==> src/rtl/keypad_entry_16b.sv <==
// keypad_entry_16b: 4x4 hex keypad scanner with debounce and a 16-bit
// shift-in operand register that feeds the display's x/neg inputs.
// Optional feature macro: KEYPAD_SIGN_EN (SIGN pulse toggles NEG[3]).
//
// state    | meaning
// ---------+----------------------------------------------------------
// IDLE     | walking rows one per tick, waiting for a single-column press
// DEBOUNCE | row frozen, counting identical samples of the captured key
// HOLD     | key accepted, row frozen, counting all-high release samples
module keypad_entry_16b #(
   parameter int SCAN_DIV   = 1,
   parameter int DEBOUNCE_N = 2
) (
   input  logic        CLK,
   input  logic        RST,
   input  logic [3:0]  COL,
   output logic [3:0]  ROW,
   input  logic        CLR,
   input  logic        SIGN,
   output logic [3:0]  KEY,
   output logic        KEY_VALID,
   output logic [15:0] X,
   output logic [3:0]  NEG
);

   localparam int DIV_W = (SCAN_DIV > 1) ? $clog2(SCAN_DIV) : 1;
   localparam int CNT_W = $clog2(DEBOUNCE_N + 1);
   localparam logic [DIV_W-1:0] DIV_LAST = DIV_W'(SCAN_DIV - 1);
   localparam logic [CNT_W-1:0] CNT_DONE = CNT_W'(DEBOUNCE_N);

   typedef enum logic [1:0] {IDLE, DEBOUNCE, HOLD} state_t;

   state_t           state, state_n;
   logic [1:0]       row_idx, row_n;
   logic [DIV_W-1:0] div_cnt, div_n;
   logic [CNT_W-1:0] cnt, cnt_n, cnt_inc;
   logic [3:0]       code, code_n;
   logic [3:0]       key_n;
   logic             kv_n;
   logic [15:0]      x_n;
   logic [3:0]       neg_n;
   logic             tick, col_ok, accept;
   logic [1:0]       col_idx;

`ifndef KEYPAD_SIGN_EN
   logic             unused_sign;
   assign unused_sign = SIGN;
`endif

   assign tick    = (div_cnt == DIV_LAST);
   assign cnt_inc = cnt + 1'b1;
   assign ROW     = ~(4'b0001 << row_idx);

   // Decode a valid sample: exactly one column pulled low.
   always_comb begin
      col_ok  = 1'b0;
      col_idx = 2'd0;
      case (COL)
         4'b1110: begin col_ok = 1'b1; col_idx = 2'd0; end
         4'b1101: begin col_ok = 1'b1; col_idx = 2'd1; end
         4'b1011: begin col_ok = 1'b1; col_idx = 2'd2; end
         4'b0111: begin col_ok = 1'b1; col_idx = 2'd3; end
         default: begin col_ok = 1'b0; col_idx = 2'd0; end
      endcase
   end

   // Next-state, scan, debounce and operand-register logic.
   always_comb begin
      state_n = state;
      row_n   = row_idx;
      div_n   = tick ? '0 : div_cnt + 1'b1;
      cnt_n   = cnt;
      code_n  = code;
      key_n   = KEY;
      kv_n    = 1'b0;
      x_n     = X;
      neg_n   = NEG;
      accept  = 1'b0;

      if (tick) begin
         case (state)
            IDLE: begin
               if (col_ok) begin
                  code_n = {row_idx, col_idx};
                  if (CNT_DONE == CNT_W'(1)) begin
                     accept  = 1'b1;
                     cnt_n   = '0;
                     state_n = HOLD;
                  end else begin
                     cnt_n   = CNT_W'(1);
                     state_n = DEBOUNCE;
                  end
               end else begin
                  row_n = row_idx + 2'd1;
               end
            end
            DEBOUNCE: begin
               if (col_ok && col_idx == code[1:0]) begin
                  if (cnt_inc == CNT_DONE) begin
                     accept  = 1'b1;
                     cnt_n   = '0;
                     state_n = HOLD;
                  end else begin
                     cnt_n = cnt_inc;
                  end
               end else begin
                  // bounce: drop the candidate and carry on with the next row
                  cnt_n   = '0;
                  row_n   = row_idx + 2'd1;
                  state_n = IDLE;
               end
            end
            HOLD: begin
               if (COL == 4'hF) begin
                  if (cnt_inc == CNT_DONE) begin
                     cnt_n   = '0;
                     state_n = IDLE;
                  end else begin
                     cnt_n = cnt_inc;
                  end
               end else begin
                  cnt_n = '0;
               end
            end
            default: begin
               cnt_n   = '0;
               state_n = IDLE;
            end
         endcase
      end

      if (accept) begin
         key_n = code_n;
         kv_n  = 1'b1;
         x_n   = {X[11:0], code_n};
      end

`ifdef KEYPAD_SIGN_EN
      neg_n = {NEG[3] ^ SIGN, 3'b000};
`else
      neg_n = 4'b0000;
`endif

      // clear beats a same-cycle acceptance; KEY/KEY_VALID still report it
      if (CLR) begin
         x_n   = '0;
         neg_n = 4'b0000;
      end
   end

   // State and output registers with synchronous reset.
   always_ff @(posedge CLK) begin
      if (RST) begin
         state     <= IDLE;
         row_idx   <= 2'd0;
         div_cnt   <= '0;
         cnt       <= '0;
         code      <= 4'h0;
         KEY       <= 4'h0;
         KEY_VALID <= 1'b0;
         X         <= 16'h0000;
         NEG       <= 4'b0000;
      end else begin
         state     <= state_n;
         row_idx   <= row_n;
         div_cnt   <= div_n;
         cnt       <= cnt_n;
         code      <= code_n;
         KEY       <= key_n;
         KEY_VALID <= kv_n;
         X         <= x_n;
         NEG       <= neg_n;
      end
   end

endmodule
==> config.mk <==
export PLATFORM = ihp-sg13g2
export DESIGN_NAME = keypad_entry_16b
export DESIGN_NICKNAME = d
export VERILOG_FILES = /design/src/rtl/keypad_entry_16b.sv
export SDC_FILE = /design/constraint.sdc
export NUM_CORES = 1
export LEC_CHECK = 0
export ABC_AREA = 1
export BUFFER_PORTS_ARGS = -buffer_cell sg13g2_buf_2
export CORE_UTILIZATION = 58
export DETAILED_ROUTE_END_ITERATION = 7
export HOLD_SLACK_MARGIN = 0.05
export PLACE_DENSITY = 0.86
export SYNTH_ARGS = -nofsm -noshare
export SYNTH_HDL_FRONTEND = slang
export SYNTH_SLANG_ARGS = --single-unit
==> constraint.sdc <==
create_clock -name CLK -period 1.5 [get_ports CLK]
set_clock_uncertainty 0.1 [all_clocks]
set_input_delay 0 -clock CLK [delete_from_list [all_inputs] [get_ports CLK]]
set_output_delay 0 -clock CLK [all_outputs]
set_load 0.1 [all_outputs]
======== Word-level counts from Yosys, hierarchy flattened ========
Index checks and enable logic that the tools add are counted.
cells by class
  $add $sub $neg .......................... 3
  eq/ne operators ......................... 15
  shift operators ......................... 1
  muxes and demuxes ....................... 23
  bitwise operators ....................... 2
  reductions and logical operators ........ 9
operators by type and width
  operator                                                               count
  2-bit two-way mux                                                      10
  2-bit case mux with 3 select lines                                     3
  4-bit equality test, second input constant                             4
  4-bit two-way mux                                                      3
  2-bit inequality test, second input constant                           5
  1-bit two-way mux                                                      6
  5-bit AND reduction                                                    1
  2-bit by 1-bit adder with 2-bit output, second input constant          2
  2-bit equality test, second input constant                             2
  4-bit by 3-bit equality test with 1-bit output, second input constant  1
  4-bit NOT                                                              1
  2-bit case mux with 2 select lines                                     1
  4-bit AND reduction                                                    1
  2-bit OR reduction                                                     2
  4-bit OR reduction                                                     1
  1-bit by 2-bit << shifter with 4-bit output, first input constant      1
  3-bit inequality test, second input constant                           1
  2-bit by 1-bit equality test with 1-bit output, second input constant  1
  2-bit equality test                                                    1
  2-bit logical NOT                                                      1
  2-bit AND reduction                                                    1
  2-bit nonzero test                                                     1
  1-bit adder, second input constant                                     1
  1-bit logical AND                                                      1
  1-bit NOT                                                              1
word-level totals
  bits in registers ....................... 32
  input port bits ......................... 8

======== Logic depth before layout (Yosys ltp) ========
Gate-level depths: netlist (run 1).
  word-level depth ........................ 8
  gate-level depth with buffers ........... 11
  gate-level depth less buffers ........... 11

======== Least setup slack after synthesis (run 1) ========
OpenSTA, ideal clock, no wires.
  kind .................................... register to register
  from .................................... register row_idx[0]
  to ...................................... register row_idx[1]
  arrival ................................. 1,006 ps
  data required time ...................... 1,282 ps
  path slack .............................. 276 ps
  stages on the path, launching flop included .. 7
  path buffers ............................ 0
  period minus slack after synthesis ...... 1,224 ps
  cell sequence ........................... dfrbpq_1 > inv_1 > nand2_1 > nand2_1 > nand4_1 > nand2_1 > nor2b_1
on the way
  longest elaborated chain between the ends .. 3
RTL lines
  item                                         RTL line  text
  from (decl)                                  34        logic [1:0] row_idx, row_n;
  from (signal assigned)                       165       row_idx <= row_n;
  2-bit by 1-bit adder with 2-bit output *     94, 109
  2-bit two-way mux, on equally long branches  98, 83
  2-bit case mux with 2 select lines *         81        case (state)
Every way passes the cells marked *; elsewhere a longest branch is shown, timed or not. The select of a mux whose other input is x is not followed.
A chain may end at the register's enable or synchronous reset.

======== Worst setup path in the final report (run 1) ========
  from .................................... register state[0]
  to ...................................... register X[2]
on the way
  longest elaborated chain between the ends .. 3
RTL lines
  item                                                                                        RTL line  text
  from (decl)                                                                                 33        state_t state, state_n;
  from (signal assigned)                                                                      164       state <= state_n;
  2-bit by 1-bit equality test with 1-bit output / 2-bit logical NOT (equally long branches)  81
  1-bit two-way mux / 4-bit two-way mux (equally long branches)                               81
  1-bit two-way mux / 4-bit two-way mux (equally long branches)                               80        if (tick) begin
  to (signal assigned)                                                                        171       X <= x_n;
  to (decl)                                                                                   22        output logic [15:0] X,
Parallel ways exist; a longest one is shown, timed or not.

==> results.md, run 1 <==
- Outcome: complete, no violations
- Slew @ Worst Pin: 223.5 ps
- Starting Density: between 60 and 70%
- Syn Inst Count: 200
- Vias/cell: slightly above 5
- Xor and xnor area share after synthesis: 0.4997%
- Antenna diodes: 0
- I/O pin count: 37
- Post-CTS setup buffer count: 0
- Fmax achieved: 764.6 MHz
- Most frequent cells in the layout: nand2_1, dfrbpq_1, tiehi, buf_2, inv_1
- Switching share of power: 17.79%
- Cell variety after synth: 21
- Initial antenna violation count: 0
- CTS Buf Count: 9
- RSZ-0062 raised after global routing: no
- GRT Resource Usage Total: ~6.7%
- CP endpoint kind: flop
- Total power: 1.736 mW
- Count of clock tree sinks: 32
- Clock share of power: 22.9%
- Total grt overflow: 0
- Fin crit period: 1308 ps
- Worst vdd ir: 0.004071 V
- Post-Route WL: 5010 µm
- Fill cells: 230
- Cell area after synthesis: 0.002905 mm²
- Routed via count: 1392
- Total number of yosys warnings: 1
- Core ar.: between 0.004 and 0.005 mm²
- Final hold vios: 0
- Largest net degree at the start of global routing: 9
- CP startpoint: state[0]$_SDFFE_PP0P_
- Part of the cycle the worst path needs: 87.19%
- Residual DRC: 0
- Max-slew violations: 0
- CP max stage cell: dfrbpq_1
- Post-DP HPWL: 4002 µm
- Setup TNS: 0 ps
- Drt pass-1 iters: 4
- Simple-gate area share of the yosys netlist: 24.48%
- Placer congestion estimate: 0.4777
- Internal power: 1.427 mW
- RR Startpoint: state[0]$_SDFFE_PP0P_
- Worst rel slew slack: between 90 and 100%
- P&R area growth vs syn: 22.67%
- H-tree depth: 3
- Mux contribution to synthesized area: 0%
- CP Launch Type: flop
- Critical path arrival: 1300 ps
- Well Taps: 0
- Top post-synthesis cells by area: dfrbpq_1, nand2_1, a21oi_1, inv_1, o21ai_1
- Clock latency on the worst-skew pair: 210 ps
- WP buf/inv: 3
- Critical setup path kind: reg2reg
- Die W: 105.8 µm
- Max FO, Critical Path: 8
- Crit path cell chain: inv_1, nor2_1, nand2_1, nor2_2, nand3_1, buf_1, buf_1, nand2_1, a21oi_1
- Flops & latches, synth: 32
- Share of cells above drive strength 1: 17.88%
- Number of gates resized after cts: 0
- Main combinational cell family by area after synthesis: simple AND/OR/NAND/NOR gates
- First-pass GRT wire length: 8056 µm
- Pins over their fanout limit: 0
- Critical Path RT: 1490 ps
- Commonest non-fill, non-tap cell in the layout: nand2_1
- Clk slew on worst S/H paths: about 40 ps
- Post-synthesis compound-gate area fraction: 11.87%
- Fin nets: roughly 280
- Post-route ant nets: 0
- Bufs on Longest Clock Path: 2
- Top cell type by total area after synthesis: dfrbpq_1
- Hold_sp: COL[2]
- Final setup fails: 0
- Chip Height: 105.8 µm
- Register area share after synthesis: 53.97%
- Avg WL per Cell: 18.28 µm
- CP max stage delay: 210 ps
- Hold Path Class: in2reg
- Max Cap Viol: 0
- Leakage power: 89.98 nW
- Site row count: 18
- Psw: 308.9 µW
- Seq pwr share: 67.8%
- CTS Root Cell: buf_4
- Power per Cell Area: roughly 500 mW/mm²
- Port bufs: 31
- Number of global-route vias before repair: 1371
- Full die area: 0.01119 mm²
- Combinational Power Share: a little under a tenth
- Syn Area/Cell: 14.52 µm²
- Iteration-0 DRC count of the detailed router: 60
- TritonCTS clock tree: built
- CP delay by family, top: simple AND/OR/NAND/NOR gates
- Synth top area share: a little over half
## power by group through the flow
stage	combinational, mW	clock (mW)	sequential (mW)
floorplan	0.126	0	1.19
global placement	0.151	0	1.19
detailed placement	0.154	0	1.19
CTS	0.158	0.407	1.18
global route	0.175	0.441	1.18
finish	0.161	0.398	1.18
## metal layers
layer / vias to the layer above / GRT usage (%) / wire, µm
Metal5: - / 0 / 0
Metal4: 0 / 0 / 128
Metal3: 29 / 9.040 / 1943
Metal2: 606 / 18.93 / 2938
Metal1: 757 / - / -
## state kept, by name (all words and copies together) (netlist names)
| register | cells |
|---|---|
| KEY | 4 |
| row_idx | 2 |
| code | 4 |
| X | 16 |
| state | 2 |
| cnt | 2 |
| div_cnt | 1 |
| KEY_VALID | 1 |
## timing repair
action | in CTS | in global routing
hold buffers | 2 | 0
hold endpoints to repair | 16 | 0
setup endpoints to repair | 0 | 0
## layout make-up
class                           instances  area, µm²  share of cell area [%]
Inverter                               29      161.5                   4.532
Timing Repair Buffer                   40      364.7                   10.23
Tie cell                               37      268.5                   7.536
Multi-Input combinational cell        127       1070                   30.04
Clock buffer                            9      130.6                   3.666
Sequential cell                        32       1568                   43.99
## through the flow
step | instances | util (%) | worst slack, ps | hold WS (ps) | area [µm²]
after floorplan | 235 | - | 276.4 | 73.79 | 3159
after global placement | 263 | 71.31 | 182.0 | 79.10 | 3400
after detailed placement | 263 | 71.31 | 154.7 | 87.98 | 3400
after CTS | 274 | 74.73 | 195.0 | 116.1 | 3563
after global routing | 274 | 74.73 | 46.84 | 125.0 | 3563
final | 274 | 74.73 | 192.1 | 124.6 | 3563
## worst min-delay path: stages
cell and delay [ps]:
buf_2 70, nand2_2 70, nand2_2 70, o21ai_1 110
and2_1 90
## path summary, 6_finish.rpt
path	endpoint	slack, ps	cells past startpoint
setup / recovery	X[2]$_SDFFE_PP0P_	190	9
hold / removal	code[1]$_SDFF_PP0_	120	5
setup reg to reg	X[2]$_SDFFE_PP0P_	190	9
hold reg to reg	cnt[1]$_SDFFE_PP0P_	170	2
## logic make-up after synthesis
family	after synthesis
buf+inv	39
other cells	2
flops	32
xor+xnor	1
simple gates	88
compound gates	38
## synthesized netlist by cell type (all sizes together)
cell and number:
tielo 1, tiehi 1, nand2 49, dfrbpq 32
nor2 15, inv 29, nand2b 1, o21ai 16
nand4 2, a21oi 22, and2 4, nor3 2
buf 10, nand3 9, nor2b 6, xor2 1
Power figures use the tool's default switching activity.
==> inputs of run 2 (changes only) <==
CTS_BUF_LIST = sg13g2_buf_16   (was not set)
PLACE_DENSITY = 0.92   (was 0.86)
==> run 2 against run 1 <==
Non-clock buffer count is 2 higher. First-iteration DRC count grew 58%. Critical path type unchanged. Largest cell class unchanged. Die area did not move. Maximum frequency increased by 2.8%. Global-route usage up 0.84 points. Register-to-register slack gained 40 ps.
==> results.md, run 2 (synthesis results as in run 1) <==
- Outcome: complete, no violations
- Worst rel slew slack: 91.28% (+0.20 points)
- Fin crit period: 1272 ps (-35.51 ps)
- Iteration-0 DRC count of the detailed router: 95 (+58%)
- Most frequent cells in the layout: nand2_1, dfrbpq_1, tiehi, buf_2, inv_1
- Drt pass-1 iters: 4 (unchanged)
- RSZ-0062 raised after global routing: no
- Max FO, Critical Path: 7 (-1)
- Residual DRC: 0 (unchanged)
- Post-route ant nets: 0 (unchanged)
- Fin nets: 286 (+0.70%)
- Total power: 2.504 mW (+44%)
- Internal power: 2.081 mW (+46%)
- CP max stage delay: 210 ps (about the same)
- Site row count: 18 (unchanged)
- Antenna diodes: 0 (unchanged)
- Routed via count: 1462 (+5.0%)
- First-pass GRT wire length: 9115 µm (+13%)
- Starting Density: 60.92% (unchanged)
- Commonest non-fill, non-tap cell in the layout: nand2_1
- Critical setup path kind: reg2reg
- Bufs on Longest Clock Path: 2 (unchanged)
- Finished Layout Cells: 276 (+0.73%)
- Worst vdd ir: 0.004243 V (+4.2%)
- Power per Cell Area: 647.0 mW/mm² (+33%)
- Core ar.: 0.004768 mm² (unchanged)
- Max-slew violations: 0 (unchanged)
- Final hold vios: 0 (unchanged)
- Final Cell Area: 0.003870 mm² (+8.6%)
- Combinational Power Share: 6.5% (-2.8 points)
- Placed cell area: 0.003415 mm² (+0.43%)
- Die W: 105.8 µm (unchanged)
- Critical path arrival: 1200 ps (-100 ps)
- Multi-input combinational cell area: 0.001070 mm² (unchanged)
- Chip Height: 105.8 µm (unchanged)
- Count of clock tree sinks: 32 (unchanged)
- Seq. cell area: 0.001568 mm² (unchanged)
- Final setup fails: 0 (unchanged)
- Clock share of power: 46.3% (+23 points)
- Avg WL per Cell: 19.86 µm (+8.6%)
- Post-DP HPWL: 4021 µm (+0.46%)
- P&R area growth vs syn: 33.23%
- Setup TNS: 0 ps (unchanged)
- Slew @ Worst Pin: 218.6 ps (-4.900 ps)
- Crit path cell chain: nor2_1, inv_1, nor2_1, nand2_1, o21ai_1, nand2_1, a21oi_1
- CTS Buf Count: 9 (unchanged)
- CTS Root Cell: buf_16
- Fin util: 81.16% (+6.4 points)
- Port bufs: 31 (unchanged)
- Seq pwr share: 47.2% (-21 points)
- Placed insts: 264 (+0.38%)
- Clk slew on worst S/H paths: 20 ps (-20 ps)
- Placer congestion estimate: 0.5008 (+4.8%)
- Biggest regs: X x16, KEY x4, code x4
- Fmax achieved: 785.9 MHz (+2.8%)
- Number of global-route vias before repair: 1508 (+10%)
- Post-Route WL: 5482 µm (+9.4%)
- Largest net degree at the start of global routing: 9 (unchanged)
- Max Cap Viol: 0 (unchanged)
- Critical Path RT: 1430 ps (-60 ps)
- Leakage power: 82.99 nW (-7.8%)
- H-tree depth: 3 (unchanged)
- Share of cells above drive strength 1: 18.48% (+0.60 points)
- CP endpoint kind: flop
- CP Launch Type: flop
- I/O pin count: 37 (unchanged)
- Switching share of power: 16.87% (-0.92 points)
- TritonCTS clock tree: built
- Clock latency on the worst-skew pair: 160 ps (-50 ps)
- Psw: 422.4 µW (+37%)
- CP max stage cell: dfrbpq_1
- Pins over their fanout limit: 0 (unchanged)
- Largest register FFs: 16 (unchanged)
- Hold Path Class: in2reg
- Part of the cycle the worst path needs: 84.82% (-2.4 points)
- Initial antenna violation count: 0 (unchanged)
- Total grt overflow: 0 (unchanged)
- Well Taps: 0 (unchanged)
- Most flops, register: X
- Number of gates resized after cts: 0 (unchanged)
- Full die area: 0.01119 mm² (unchanged)
- GRT Resource Usage Total: 7.519% (+0.84 points)
- Fill cells: 192 (-17%)
- Vias/cell: 5.297 (+4.3%)
## run 2: repair_timing
item,in CTS,in global routing
endpoints found under the setup margin,0,15
setup buffers,0,1
hold buffers,2,0
hold endpoints to repair,7,0
## run 2: metal layers
metal,share of wire [%],track usage (%),wire length [µm],vias to the layer above
Metal1,-,-,-,766
Metal2,58,21.79,3206,651
Metal3,38,9.735,2080,45
Metal4,3.6,0.1320,195,0
Metal5,0,0,0,-
## run 2: layout make-up
cell class | instances | share of cell area [%]
clock buffer | 9 | 10.55
multi-input combinational | 127 | 27.66
sequential | 32 | 40.51
tie | 37 | 6.939
timing repair buffer | 42 | 10.17
inverter | 29 | 4.173
## run 2: worst paths after layout
path                          from                 end  slack [ps]  cells past startpoint
max          state[1]$_SDFFE_PP0P_   X[2]$_SDFFE_PP0P_         230                      7
min                         COL[0]  code[1]$_SDFF_PP0_         180                      6
max reg2reg  state[1]$_SDFFE_PP0P_   X[2]$_SDFFE_PP0P_         230                      7
min reg2reg     X[14]$_SDFFE_PP0P_  X[14]$_SDFFE_PP0P_         190                      2
## run 2: through the flow
| step | setup WS, ps | hold WS [ps] |
|---|---|---|
| 2_1_floorplan | 276.4 | 73.79 |
| 3_3_place_gp | 170.4 | 68.37 |
| 3_5_place_dp | 76.90 | 74.69 |
| 4_1_cts | 80.33 | 161.2 |
| 5_1_grt | 99.71 | 196.2 |
| 6_report | 227.6 | 175.9 |
## run 2: worst max-delay path, delay by kind of cell, from the launching register on
kind / cells / cell delay (ps)
simple gates: 4 / 510
compound gates: 2 / 270
buf+inv: 1 / 70
flops: 1 / 210
## run 2: power by group through the flow
stage,Clock (mW),Sequential [mW],Combinational [mW]
2_1_floorplan,0,1.19,0.126
3_3_place_gp,0,1.19,0.150
3_5_place_dp,0,1.19,0.154
4_1_cts,1.17,1.18,0.159
5_1_grt,1.21,1.18,0.179
6_report,1.16,1.18,0.163
==> inputs of run 3 (changes only) <==
CORE_UTILIZATION = 54   (was 58)
PLACE_DENSITY = 0.87   (was 0.92)
clock period = 1.3 ns   (was 1.5 ns; I/O delays follow)
==> run 3 against run 2 <==
Sequential power is 15% higher. Flip-flop and latch count did not move. Final cell count grew 1.4%. Worst hold slack gained 7.1 ps. Critical path type unchanged. Global-route usage is 0.61 points lower. Setup slack worse by 140 ps. Register-to-register slack got worse by 140 ps. First-iteration DRC count shrank 41%. Maximum frequency grew 4.8%. Clock-buffer cell count unchanged. Critical endpoint is now X[12]$_SDFFE_PP0P_.
==> results.md, run 3 (synthesis results as in run 1) <==
- Leakage power: 110.2 nW (+33%)
- Critical Path RT: 1230 ps (-200 ps)
- Fin nets: 290 (+1.4%)
- Clock share of power: 46.2% (about the same)
- TritonCTS clock tree: built
- Die W: 108.3 µm (+2.4%)
- Starting Density: 55.44% (-5.5 points)
- Post-DP HPWL: 4080 µm (+1.5%)
- CTS Root Cell: buf_16
- Worst rel slew slack: 91.14% (-0.14 points)
- Chip Height: 108.3 µm (+2.4%)
- Fin crit period: 1214 ps (-58.29 ps)
- P&R area growth vs syn: 35.17%
- Site row count: 19 (+1)
- Worst vdd ir: 0.005081 V (+20%)
- WHS Path Cells: 5 (-1)
- Core ar.: 0.005240 mm² (+9.9%)
- Clk slew on worst S/H paths: 20 ps (about the same)
- Final setup fails: 0 (unchanged)
- CP startpoint: state[0]$_SDFFE_PP0P_
- Hold_sp: COL[3]
- Vias/cell: 5.125 (-3.2%)
- First-pass GRT wire length: 8949 µm (-1.8%)
- Hold Path Class: in2reg
- Seq pwr share: 47.1% (about the same)
- Part of the cycle the worst path needs: 93.39% (+8.6 points)
- Drt pass-1 iters: 4 (unchanged)
- Placer congestion estimate: 0.4845 (-3.3%)
- Largest register FFs: 16 (unchanged)
- Reg2Reg Depth: 9 (+2)
- Well Taps: 0 (unchanged)
- Max-slew violations: 0 (unchanged)
- Slew @ Worst Pin: 222.1 ps (+3.504 ps)
- Full die area: 0.01174 mm² (+4.9%)
- Total power: 2.896 mW (+16%)
- End of the worst register-to-register path: X[12]$_SDFFE_PP0P_
- Hold Path End: code[1]$_SDFF_PP0_
- Psw: 491.0 µW (+16%)
- Outcome: complete, no violations
- Bufs on Longest Clock Path: 2 (unchanged)
- Pins over their fanout limit: 0 (unchanged)
- RSZ-0062 raised after global routing: yes
- Share of cells above drive strength 1: 21.07% (+2.6 points)
- Internal power: 2.405 mW (+16%)
- Critical setup path kind: reg2reg
- Total grt overflow: 0 (unchanged)
- Post-route ant nets: 0 (unchanged)
- Setup TNS: 0 ps (unchanged)
- Max Cap Viol: 0 (unchanged)
- Seq. cell area: 0.001569 mm² (+0.12%)
- Final hold vios: 0 (unchanged)
- Most frequent cells in the layout: nand2_1, buf_2, tiehi, dfrbpq_1, inv_1
- Switching share of power: 16.95% (+0.084 points)
- Antenna diodes: 0 (unchanged)
- Multi-input combinational cell area: 0.001085 mm² (+1.4%)
- Most flops, register: X
- Residual DRC: 0 (unchanged)
- CP endpoint kind: flop
- Max FO, Critical Path: 8 (+1)
- Combinational Power Share: 6.7% (+0.2 points)
- Fill cells: 237 (+23%)
- Avg WL per Cell: 19.77 µm (-0.46%)
- I/O pin count: 37 (unchanged)
- Port bufs: 31 (unchanged)
- Count of clock tree sinks: 32 (unchanged)
- Commonest non-fill, non-tap cell in the layout: nand2_1
- Routed via count: 1435 (-1.8%)
- GRT Resource Usage Total: 6.905% (-0.61 points)
- Power per Cell Area: 737.6 mW/mm² (+14%)
- Iteration-0 DRC count of the detailed router: 56 (-41%)
- CP Launch Type: flop
- Critical path arrival: 1150 ps (-50 ps)
- H-tree depth: 3 (unchanged)
- Post-Route WL: 5536 µm (+0.99%)
- Initial antenna violation count: 0 (unchanged)
- Fmax achieved: 823.7 MHz (+4.8%)
- CTS Buf Count: 9 (unchanged)
- Biggest regs: X x16, KEY x4, code x4
- Number of global-route vias before repair: 1398 (-7.3%)
- Largest net degree at the start of global routing: 9 (unchanged)
- Clock latency on the worst-skew pair: 160 ps (about the same)
- Reg2Reg Setup Slack: 90 ps (-140 ps)
- RR Startpoint: state[0]$_SDFFE_PP0P_
## run 3: changes by cell type in the layout (fill, tap and decap cells not counted), sizes merged
cell	delta
buf	+4
## run 3: worst max path at each step
| stage | to | cells after the start |
|---|---|---|
| 6_report | X[12]$_SDFFE_PP0P_ | 9 |
| 5_1_grt | KEY[0]$_SDFFE_PP0P_ | 9 |
| 4_1_cts | X[12]$_SDFFE_PP0P_ | 9 |
| 3_5_place_dp | X[4]$_SDFFE_PP0P_ | 11 |
| 3_3_place_gp | X[12]$_SDFFE_PP0P_ | 11 |
| 2_1_floorplan | row_idx[1]$_SDFFE_PP0P_ | 6 |
## run 3: through the flow
step,hold slack (ps),std cells,worst slack (ps),instance area (µm²),util (%)
6_report,183.0,280,85.93,3926,74.93
5_1_grt,189.6,280,-14.98,3926,74.93
4_1_cts,176.1,274,51.77,3850,73.48
3_5_place_dp,60.10,263,48.42,3409,65.06
3_3_place_gp,58.92,263,103.0,3409,65.06
2_1_floorplan,73.79,235,76.41,3159,-
## run 3: final cells by class
cell class | count | share of cell area [%]
Tie cell | 37 | 6.839
Timing Repair Buffer | 46 | 11.04
Multi-Input combinational cell | 127 | 27.63
Sequential cell | 32 | 39.97
Inverter | 29 | 4.113
Clock buffer | 9 | 10.40
## run 3: power groups by stage
stage	sequential, mW	combinational [mW]	clock, mW
finish	1.36	0.193	1.34
global route	1.37	0.209	1.40
CTS	1.36	0.184	1.36
detailed placement	1.37	0.179	0
global placement	1.37	0.174	0
floorplan	1.37	0.146	0
## run 3: what timing repair did
item / CTS / global route
setup buffers: 0 / 6
hold buffers: 2 / 0
setup endpoints to repair: 0 / 21
hold endpoints to repair: 5 / 0
gates resized for setup: 0 / 10
## run 3: routing by layer
| layer | share of wire (%) | wire length [µm] | vias to the layer above | track usage [%] |
|---|---|---|---|---|
| Metal1 | - | - | 776 | - |
| Metal2 | 61 | 3366 | 618 | 21.14 |
| Metal3 | 36 | 2011 | 41 | 8.298 |
| Metal4 | 2.9 | 159 | 0 | 0 |
| Metal5 | 0 | 0 | - | 0 |
## run 3: critical path, cell delays in order, from the launching register on
cell	delay, ps
dfrbpq_2	200
inv_1	50
nor2_1	80
nand2_1	80
nor2_2	60
nand3_1	100
buf_4	130
buf_2	120
o21ai_1	110
a21oi_1	60
